===== src/rtl/bin_frac_div.sv =====
// Sequential restoring divider for unsigned N-bit binary fractions.
// Start/done handshake; one quotient bit per clock, MSB first.
module bin_frac_div #(
  parameter int N = 7
) (
  input  logic         clk,
  input  logic         rst,
  input  logic         start,
  input  logic [N-1:0] a,
  input  logic [N-1:0] b,
  output logic         busy,
  output logic         done,
  output logic [N-1:0] quotient,
  output logic [N-1:0] remainder,
  output logic         ovf,
  output logic         dz
);

  localparam int CW = $clog2(N + 1);

  typedef enum logic {IDLE, CALC} state_t;

  state_t         state, state_nxt;
  logic [N-1:0]   part_rem, part_rem_nxt;
  logic [N-1:0]   div_q, div_nxt;
  logic [N-1:0]   quo_nxt, rem_nxt;
  logic [CW-1:0]  cnt, cnt_nxt;
  logic           done_nxt, ovf_nxt, dz_nxt;
  logic [N:0]     dbl;
  logic           fits;
  logic [N-1:0]   step_rem;

  // Partial remainder stays below the divisor, so N bits hold it; only the
  // doubled value needs the extra bit.
  assign dbl      = {part_rem, 1'b0};
  assign fits     = (dbl >= {1'b0, div_q});
  assign step_rem = fits ? (dbl[N-1:0] - div_q) : dbl[N-1:0];
  assign busy     = (state == CALC);

  always_ff @(posedge clk or posedge rst) begin
    if (rst) begin
      state     <= IDLE;
      part_rem  <= '0;
      div_q     <= '0;
      cnt       <= '0;
      quotient  <= '0;
      remainder <= '0;
      done      <= 1'b0;
      ovf       <= 1'b0;
      dz        <= 1'b0;
    end else begin
      state     <= state_nxt;
      part_rem  <= part_rem_nxt;
      div_q     <= div_nxt;
      cnt       <= cnt_nxt;
      quotient  <= quo_nxt;
      remainder <= rem_nxt;
      done      <= done_nxt;
      ovf       <= ovf_nxt;
      dz        <= dz_nxt;
    end
  end

  always_comb begin
    state_nxt    = state;
    part_rem_nxt = part_rem;
    div_nxt      = div_q;
    cnt_nxt      = cnt;
    quo_nxt      = quotient;
    rem_nxt      = remainder;
    done_nxt     = 1'b0;
    ovf_nxt      = ovf;
    dz_nxt       = dz;
    unique case (state)
      IDLE: begin
        if (start) begin
          div_nxt = b;
          if (b == '0) begin
            dz_nxt   = 1'b1;
            ovf_nxt  = 1'b0;
            quo_nxt  = '1;
            rem_nxt  = '0;
            done_nxt = 1'b1;
          end else if (a >= b) begin
            dz_nxt   = 1'b0;
            ovf_nxt  = 1'b1;
            quo_nxt  = '1;
            rem_nxt  = '0;
            done_nxt = 1'b1;
          end else begin
            dz_nxt       = 1'b0;
            ovf_nxt      = 1'b0;
            part_rem_nxt = a;
            quo_nxt      = '0;
            rem_nxt      = '0;
            cnt_nxt      = CW'(N);
            state_nxt    = CALC;
          end
        end
      end
      CALC: begin
        part_rem_nxt = step_rem;
        quo_nxt      = {quotient[N-2:0], fits};
        cnt_nxt      = cnt - 1'b1;
        if (cnt == CW'(1)) begin
          rem_nxt   = step_rem;
          done_nxt  = 1'b1;
          state_nxt = IDLE;
        end
      end
      default: state_nxt = IDLE;
    endcase
  end

endmodule

===== config.mk =====
export PLATFORM = ihp-sg13g2
export DESIGN_NAME = bin_frac_div
export DESIGN_NICKNAME = d
export VERILOG_FILES = /design/src/rtl/bin_frac_div.sv
export SDC_FILE = /design/constraint.sdc
export NUM_CORES = 1
export LEC_CHECK = 0
export BUFFER_PORTS_ARGS = -buffer_cell sg13g2_buf_1
export CAP_MARGIN = 20
export CORE_ASPECT_RATIO = 1.25
export CORE_MARGIN = 25
export CORE_UTILIZATION = 45
export DETAILED_ROUTE_END_ITERATION = 8
export GPL_TIMING_DRIVEN = 0
export PLACE_DENSITY = 0.66
export SYNTH_ARGS = -nofsm -noshare
export SYNTH_HDL_FRONTEND = slang
export SYNTH_SLANG_ARGS = --single-unit

===== constraint.sdc =====
create_clock -name clk -period 2.1 [get_ports clk]
set_clock_uncertainty 0.15 [all_clocks]
set_input_delay 0.315 -clock clk [delete_from_list [all_inputs] [get_ports clk]]
set_output_delay 0.315 -clock clk [all_outputs]
set_load 0.02 [all_outputs]

---- Word-level counts from Yosys, hierarchy flattened ----
Index checks and enable logic that the tools add are counted.
operators by class
  reductions and logical operators ........ 4
  shift operators ......................... 0
  bitwise operators ....................... 1
  $mul .................................... 0
  equality and inequality tests ........... 5
  multiplexer cells ....................... 28
  order comparisons ....................... 2
  add/subtract/negate cells ............... 2
  divide/modulo/power cells ............... 0
operators by type and width
  kind                   number
  $mux W7                9
  $pmux W7 S2            3
  $mux W1                10
  $mux W3                3
  $ge A8 B7 Y1           1
  $ge A7 B7 Y1           1
  $logic_not A7 Y1       1
  $sub A7 B7 Y7          1
  $ne A2 B2 Y1 const B   3
  $pmux W3 S2            1
  $pmux W1 S2            2
  $reduce_and A2 Y1      2
  $eq A3 B1 Y1 const B   1
  $reduce_and A3 Y1      1
  $sub A3 B1 Y3 const B  1
  $ne A2 B1 Y1 const B   1
  $not A1 Y1             1
storage, ports and cells
  latch bits .............................. 0
  bits in registers ....................... 35
  ROM bits ................................ 0
  memories kept ........................... 0
  output and inout port bits .............. 18
  logic and storage cells ................. 51
  bits in writable memories ............... 0

---- Depth between registers and ports, before layout ----
Gate-level depths: netlist (run 1).
  depth after elaboration ................. 5
  gate-level depth with buffers ........... 7
  mapped depth without buffers ............ 6

---- Worst setup path before layout (run 1) ----
Ideal clock, no wire load.
  kind .................................... input -> register
  start point ............................. in b[2]
  end point ............................... reg part_rem[4]
  path slack .............................. 0.584 ns
  required time ........................... 1.811 ns
  cell stages on the path ................. 7
  data arrival time ....................... 1.227 ns
  path through ............................ nand2b_1 a221oi_1 a221oi_1 o21ai_1 buf_1 mux2_1 nor4_1
between the ends
  cells in the longest elaborated chain, start to end .. 3
ends and longest elaborated chain
  what                                              line    source
  from (decl)                                       10      input logic [N-1:0] b,
  $ge A7 B7 Y1 or $logic_not A7 Y1 (tied branches)  84, 78
  $ne A2 B2 Y1 (no line)                            -
  $reduce_and A3 Y1 (no line) (*)                   -
  to (signal assigned)                              53      part_rem <= part_rem_nxt;
  to (decl)                                         24      logic [N-1:0] part_rem, part_rem_nxt;
Mark *: on every way between the ends. The rest lies on a longest branch, timed or not.
A chain may end at the register's enable or synchronous reset.

---- Worst setup path after layout (run 1) ----
  start point ............................. reg state, in the netlist busy
  end point ............................... reg remainder[4]
between the ends
  cells in the longest elaborated chain, start to end .. 3
ends and longest elaborated chain
  what                         line  source
  from (decl)                  23    state_t state, state_nxt;
  from (signal assigned)       52    state <= state_nxt;
  $not A1 Y1 (no line)         -
  $ne A2 B2 Y1 (no line)       -
  $reduce_and A2 Y1 (no line)  -
  to (signal assigned)         57    remainder <= rem_nxt;
  to (decl)                    14    output logic [N-1:0] remainder,
Several ways; a longest one is shown, not always the timed one.

==> results.md, run 1 <==
* Status: complete, no violations
* Worst path arrival time at 1.73 ns
* Reg2reg start: busy
* Antenna violations before repair at 0
* Mapped Area at 0.00386 sq mm
* Per-cell routed wire length at 26.1 microns
* Cts repair resizes at 0
* Die Ht at 154 microns
* Row count at 27
* Vias at 1,889
* P_sw at 1.09 mW
* Min Tclk post-route at 1.79 ns
* GPL Wtd Cong at 0.480
* Routed WL at 8.00 mm
* Worst slew margin at 0.708
* Hold crit path type: flop to flop
* Peak VDD IR at 5.22 mV
* Hold WS at 0.148 ns
* Drt first-iter violations at 90
* Critical Path Start: busy
* RSZ-0062 raised after global routing: false
* Slew Limit Fails at 0
* CTS max path bufs at 2
* Final Hold Vio Count at 0
* Routed Antenna Nets at 0
* Worst-Skew Late Latency at 0.23 ns
* N_taps at 0
* Max-fanout violation count at 0
* Ports at 35
* Commonest non-fill, non-tap cell in the layout: buf_1
* Yosys warnings at 1
* Overall Power at 3.26 mW
* Comb power frac at 0.442
* Finish-stage setup viols at 0
* Netlist cell types at 30
* Leakage power at 267 nW
* Clock power share at 0.099
* CORE AREA at 0.00838 sq mm
* GRT Total Usage at 0.0576
* Port Buf Inserts at 33
* Clk sink count at 35
* Most frequent cells in the layout: 55 x buf_1, 35 x dfrbpq_1, 27 x inv_1, 19 x mux2_1, 17 x nor2b_1
* Setup ws final at 0.314 ns
* Power Density at 745 mW/mm^2
* Ys flop type: dfrbpq_1
* Critical setup path kind: flop to flop
* # hold bufs at CTS at 0
* Syn nets at 261
* Hold Startpoint: remainder[0]
* Syn avg cell area at 15.8 sq um
* Final Net Count at 321
* Worst-path fanout max at 8
* Initial Utilization at 0.461
* CTS H-tree depth at 3
* First-pass GRT wire length at 13.0 mm
* Vias per std cell at 6.15
* DRC errors left at 0
* Switching share of total power at 0.334
* Drt first pass iters at 4
* CTS root buffer: buf_4
* Fin crit share at 0.850
* CTS tree: built
* Area Growth Syn to Fin at 13.3%
* Fraction of layout instances using a drive strength above 1 at 0.0489
* Pre-CTS setup slack at 0.215 ns
* Max Cap Violations at 0
* Pin count of the biggest net entering global routing at 9
* Number of antenna diodes at 0
* Worst Max-Slew Pin Slew at 0.733 ns
* Vias in the first global route at 2,007
* Int Pwr at 2.17 mW
* TNS Setup at 0 ns
* Reg clk slew, reported paths at 0.04 ns
* Full die area at 0.0204 sq mm
* Hpwl dp at 6.46 mm
* Worst EP required at 2.05 ns
* Number of synthesized register bits at 35
* Fmax at 0.560 GHz
* Overflow after GRT at 0
* CP Launch Type: flop
* Die Wd at 133 microns
* Mapped Cells at 244
* Num CTS Buffers at 9
* Seq pwr share at 0.459
* Post-CTS Setup Inserts at 0
* Filler Cells Inserted at 507
* Sequential area share after synthesis at 0.444
* Crit path capture type: flop
## metrics by stage
| stage | instance area [sq um] | util | std cells |
|---|---|---|---|
| CTS | 4380 | 0.522 | 307 |
| global placement | 4100 | 0.490 | 277 |
| finish | 4380 | 0.522 | 307 |
| global route | 4380 | 0.522 | 307 |
| floorplan | 3860 | - | 244 |
| detailed placement | 4220 | 0.504 | 293 |
## routing by layer
layer,GRT usage,up-vias,wire [microns]
Metal5,0,-,0
Metal4,0.000449,0,156
Metal3,0.0757,37,3080
Metal2,0.165,846,4760
Metal1,-,1006,-
## critical path, cell delays in order (launching register included)
cell      delay, ns
dfrbpq_1       0.19
buf_2          0.08
buf_1          0.16
inv_1          0.14
nor4_1         0.61
nand4_1        0.22
nand4_1        0.09
## cell usage after synthesis (3+ instances only)
| cell type | count | share of area |
|---|---|---|
| a21oi_1 | 16 | 0.038 |
| nor2b_1 | 17 | 0.040 |
| dfrbpq_1 | 35 | 0.44 |
| mux2_1 | 19 | 0.089 |
| nor4_1 | 5 | 0.014 |
| nand3b_1 | 4 | 0.013 |
| nor3_1 | 14 | 0.033 |
| inv_1 | 22 | 0.031 |
| nand2b_1 | 8 | 0.019 |
| a22oi_1 | 3 | 0.0084 |
| a221oi_1 | 4 | 0.015 |
| and3_1 | 7 | 0.023 |
| nor2_1 | 12 | 0.023 |
| nand2_1 | 15 | 0.028 |
| and2_1 | 4 | 0.0094 |
| o21ai_1 | 15 | 0.035 |
| nand3_1 | 5 | 0.012 |
| xnor2_1 | 5 | 0.019 |
| nand4_1 | 4 | 0.011 |
| buf_1 | 6 | 0.011 |
| a21o_1 | 12 | 0.039 |
## power groups by stage
| stage | clock [mW] | combinational, mW | sequential, mW |
|---|---|---|---|
| finish | 0.322 | 1.44 | 1.50 |
| global route | 0.353 | 1.63 | 1.53 |
| CTS | 0.329 | 1.45 | 1.50 |
| detailed placement | 0 | 1.44 | 1.51 |
| global placement | 0 | 1.38 | 1.51 |
| floorplan | 0 | 1.02 | 1.54 |
## sequential cells by signal, summed over array words and instances (netlist names), 3 cells and up
register	flops
div_q	7
part_rem	7
quotient	7
remainder	7
cnt	3
## layout make-up
class                      instances  area (sq um)  share of cell area
timing repair buffer              49           356              0.0813
clock inverter                     5          27.2             0.00622
buffer                             9          85.3              0.0195
sequential                        35          1710               0.392
multi-input combinational        178          1940               0.444
clock buffer                       9           131              0.0299
inverter                          22           120              0.0274
## path summary, 6_finish.rpt
path | end | slack (ns) | depth (start not counted)
max reg2reg | remainder[4] | 0.31 | 6
max | remainder[4] | 0.31 | 6
min in group asynchronous | remainder[5] | 0.39 | 3
min reg2reg | remainder[0] | 0.15 | 2
min | remainder[0] | 0.15 | 2
max in group asynchronous | cnt[1] | 0.84 | 5
## cell families after synthesis
kind of cell,synth area share
AOI/OAI and AO/OA,0.139
xor gates and xnor gates,0.0225
buffers and inverters,0.0531
DFF,0.444
muxes,0.0996
and+or+nand+nor,0.241
No activity file was read; power rests on OpenSTA's default activity.
==> run 2: changes to the inputs <==
- CORE_ASPECT_RATIO: 1.25 -> 0.8
==> run 2 against run 1 <==
  * Sequential share of layout area unchanged
  * Clock power is 3% higher
  * Register-to-register slack worse by 0.02 ns
  * Sequential power about the same
  * Non-clock buffer count unchanged
  * Combinational power about the same
  * Die area is the same
  * Cell count is the same
==> results.md, run 2 (same netlist as run 1, synthesis figures left out) <==
* Drt first pass iters at 4
* Worst path arrival time at 1.75 ns
* Die Ht at 133 microns
* Row count at 21
* Critical setup path kind: flop to flop
* Worst-Skew Late Latency at 0.23 ns
* Peak VDD IR at 6.78 mV
* CTS max path bufs at 2
* Die Wd at 154 microns
* Max Cap Violations at 0
* WL Metal4 at 101 microns
* Routed WL at 8.27 mm
* Fraction of layout instances using a drive strength above 1 at 0.0489
* Commonest non-fill, non-tap cell in the layout: buf_1
* Worst-path fanout max at 6
* Max layer used: Metal5
* Full die area at 0.0204 sq mm
* Port Buf Inserts at 33
* N_taps at 0
* Pre-CTS setup slack at 0.217 ns
* Post-CTS Setup Inserts at 0
* Clk sink count at 35
* CTS H-tree depth at 3
* Most frequent cells in the layout: 55 x buf_1, 35 x dfrbpq_1, 27 x inv_1, 19 x mux2_1, 17 x nor2b_1
* Pin count of the biggest net entering global routing at 9
* Overflow after GRT at 0
* Fmax at 0.555 GHz
* CORE AREA at 0.00815 sq mm
* Cts repair resizes at 0
* GRT Total Usage at 0.0579
* Slew Limit Fails at 0
* Worst slew margin at 0.718
* Routed Antenna Nets at 0
* # hold bufs at CTS at 0
* Setup ws final at 0.298 ns
* Vias at 1,927
* Metal2 wire length at 4.07 mm
* CTS tree: built
* Drt first-iter violations at 101
* Worst EP required at 2.05 ns
* Leakage power at 252 nW
* TNS Setup at 0 ns
* Max-fanout violation count at 0
* Vias in the first global route at 2,025
* First-pass GRT wire length at 13.1 mm
* Metal3 wire len at 4.10 mm
* Final Hold Vio Count at 0
* Per-cell routed wire length at 26.9 microns
* CTS root buffer: buf_4
* Num CTS Buffers at 9
* Final Net Count at 321
* Vias per std cell at 6.28
* Ports at 35
* RSZ-0062 raised after global routing: false
* Hpwl dp at 6.57 mm
* Fin crit share at 0.858
* Core Util, Final at 0.537
* Initial Utilization at 0.474
* DRC errors left at 0
* Hold crit path type: flop to flop
* Reg clk slew, reported paths at 0.04 ns
* CP Launch Type: flop
* Area Growth Syn to Fin at 13.3%
* Finish-stage setup viols at 0
* Number of antenna diodes at 0
* Power Density at 750 mW/mm^2
* Worst Max-Slew Pin Slew at 0.708 ns
* Filler Cells Inserted at 485
* Antenna violations before repair at 0
* Status: complete, no violations
* Crit path capture type: flop
* Min Tclk post-route at 1.80 ns
* GPL Wtd Cong at 0.497
## run 2: routing by layer
layer / up-vias / track usage
Metal1: 1000 / -
Metal2: 891 / 0.136
Metal4: 2 / 0
Metal3: 34 / 0.0993
Metal5: - / 0
## run 2: cell type report
type | count | area [sq um] | share of cell area
clock inverters | 5 | 27.2 | 0.00622
clock buffers | 9 | 131 | 0.0299
multi-input cells | 178 | 1940 | 0.444
flip-flops and latches | 35 | 1710 | 0.392
repair buffers | 49 | 356 | 0.0813
plain buffers | 9 | 85.3 | 0.0195
inverters | 22 | 120 | 0.0274
## run 2: per-stage QoR
step                      hold slack, ns  instances  instance area [sq um]  power (mW)
after CTS                          0.139        307                   4380        3.29
after detailed placement           0.128        293                   4220        2.95
after floorplan                    0.144        244                   3860        2.57
after global placement             0.122        277                   4100        2.88
final                              0.144        307                   4380        3.28
after global routing               0.151        307                   4380        3.52
## run 2: path summary, 6_finish.rpt
kind / from / endpoint / slack [ns] / depth (start not counted)
min: ovf / ovf / 0.14 / 2
max: div_q[1] / remainder[3] / 0.30 / 6
min in group asynchronous: rst / remainder[4] / 0.17 / 2
max in group asynchronous: rst / remainder[3] / 1.04 / 4
min reg2reg: ovf / ovf / 0.14 / 2
max reg2reg: div_q[1] / remainder[3] / 0.30 / 6
## run 2: power by group
group / total, mW / switching (mW) / internal (mW)
sequential: 1.49 / 0.161 / 1.33
clock: 0.331 / 0.166 / 0.164
combinational: 1.46 / 0.782 / 0.673
total: 3.28 / 1.11 / 2.17
## run 2: worst max-delay path: stages (launching register included)
cell and delay, ns:
dfrbpq_1 0.22, nand2b_1 0.12, a221oi_1 0.36, o21ai_1 0.27, a221oi_1 0.22, xnor2_1 0.18
a21o_1 0.15
==> run 3: changes to the inputs <==
==> constraint.sdc (replaced) <==
create_clock -name clk -period 2.1 [get_ports clk]
set_clock_uncertainty 0.15 [all_clocks]
set_input_delay 0.105 -clock clk [delete_from_list [all_inputs] [get_ports clk]]
set_output_delay 0.105 -clock clk [all_outputs]
set_load 0.02 [all_outputs]
==> run 3 against run 2 <==
  * Cell area rose by 3.4%
  * Utilization rose by 1.8 points
  * Register-to-register slack barely moved
  * Fmax fell by 1.2%
  * Die area did not move
  * Cell count rose by 2.9%
  * Combinational power barely moved
  * Critical path depth rose by 4
  * Setup slack got worse by 0.022 ns
  * Power rose by 0.30%
  * Sequential power barely moved
  * Critical path type is now input port to flop
==> results.md, run 3 (same netlist as run 1, synthesis figures left out) <==
* Status: complete, no violations
* Vias at 1,973
* Worst EP required at 2.04 ns
* CTS root buffer: buf_4
* Crit path capture type: flop
* Metal3 wire len at 4.13 mm
* Number of antenna diodes at 0
* Die Ht at 133 microns
* CTS H-tree depth at 3
* Pre-CTS setup slack at 0.352 ns
* Fmax at 0.549 GHz
* Max Cap Violations at 0
* Routed Antenna Nets at 0
* Hold WS at 0.0299 ns
* Worst-Skew Late Latency at 0.23 ns
* Final Net Count at 330
* Per-cell routed wire length at 26.5 microns
* Power Density at 727 mW/mm^2
* Initial Utilization at 0.474
* Setup ws final at 0.277 ns
* Max-fanout violation count at 0
* Hpwl dp at 6.57 mm
* Most frequent cells in the layout: 55 x buf_1, 35 x dfrbpq_1, 27 x inv_1, 19 x mux2_1, 17 x nor2b_1
* RSZ-0062 raised after global routing: false
* Filler Cells Inserted at 477
* Num CTS Buffers at 9
* Leakage power at 245 nW
* Worst path arrival time at 1.76 ns
* Full die area at 0.0204 sq mm
* CTS max path bufs at 2
* Fin crit share at 0.868
* Internal reg-to-reg setup slack at 0.31 ns
* Final Hold Vio Count at 0
* Metal2 wire length at 4.07 mm
* Pin count of the biggest net entering global routing at 9
* Finish-stage setup viols at 0
* WL Metal4 at 168 microns
* Clk sink count at 35
* Area Growth Syn to Fin at 17.1%
* Vias per std cell at 6.24
* Peak VDD IR at 5.97 mV
* Fraction of layout instances using a drive strength above 1 at 0.0475
* Overflow after GRT at 0
* DRC errors left at 0
* Vias in the first global route at 2,055
* Antenna violations before repair at 0
* Worst slew margin at 0.718
* Ports at 35
* Drt first pass iters at 4
* Critical setup path kind: input port to flop
* Post-CTS Setup Inserts at 0
* GPL Wtd Cong at 0.497
* TNS Setup at 0 ns
* CORE AREA at 0.00815 sq mm
* Worst Max-Slew Pin Slew at 0.708 ns
* Hold crit path type: input port to flop
* Routed WL at 8.37 mm
* Slew Limit Fails at 0
* Commonest non-fill, non-tap cell in the layout: buf_1
* Row count at 21
* Port Buf Inserts at 33
* Die Wd at 154 microns
* Drt first-iter violations at 95
* CP Launch Type: input port
* GRT Total Usage at 0.0585
* Worst-path fanout max at 8
* CTS tree: built
* N_taps at 0
* Min Tclk post-route at 1.82 ns
* First-pass GRT wire length at 13.3 mm
* Reg clk slew, reported paths at 0.04 ns
-- run 3: report_power, final --
part	switching, mW	internal [mW]	total, mW
logic	0.783	0.682	1.47
registers	0.161	1.33	1.49
clock network	0.166	0.164	0.331
total	1.11	2.18	3.29
-- run 3: area by class of cell --
cell class / count / area [sq um] / area share
Multi-Input combinational cell: 178 / 1940 / 0.430
Sequential cell: 35 / 1710 / 0.379
Timing Repair Buffer: 58 / 503 / 0.111
Clock buffer: 9 / 131 / 0.0289
Inverter: 22 / 120 / 0.0265
Buffer: 9 / 85.3 / 0.0189
Clock inverter: 5 / 27.2 / 0.00602
-- run 3: through the flow --
stage / cells / instance area [sq um] / total power [mW] / util
floorplan: 244 / 3860 / 2.57 / -
global placement: 277 / 4100 / 2.88 / 0.503
detailed placement: 293 / 4220 / 2.95 / 0.517
CTS: 316 / 4520 / 3.30 / 0.555
global route: 316 / 4520 / 3.53 / 0.555
finish: 316 / 4520 / 3.29 / 0.555
-- run 3: final timing paths --
check,startpoint,end,depth (start not counted)
max,b[2],part_rem[4],10
min reg2reg,ovf,ovf,2
min,a[0],part_rem[0],4
min in group asynchronous,rst,remainder[4],3
max in group asynchronous,rst,remainder[3],5
max reg2reg,div_q[1],remainder[3],6
-- run 3: worst max-delay path, stage by stage --
cell           delay, ns
dlygate4sd3_1       0.36
buf_1               0.09
nand2b_1            0.10
a221oi_1            0.15
a221oi_1            0.14
o21ai_1             0.13
buf_1               0.11
buf_1               0.22
mux2_1              0.21
nor4_1              0.14
-- run 3: metal layers --
layer   track usage  vias up  share of wire
Metal1            -     1018              -
Metal2        0.139      913           0.49
Metal3       0.0996       40           0.49
Metal4            0        2          0.020
Metal5            0        -        0.00012
-- run 3: repair_timing --
item / CTS / global route
gates resized for setup: 0 / 0
hold endpoints to repair: 9 / 0
setup endpoints to repair: 0 / 0
hold buffers: 9 / 0
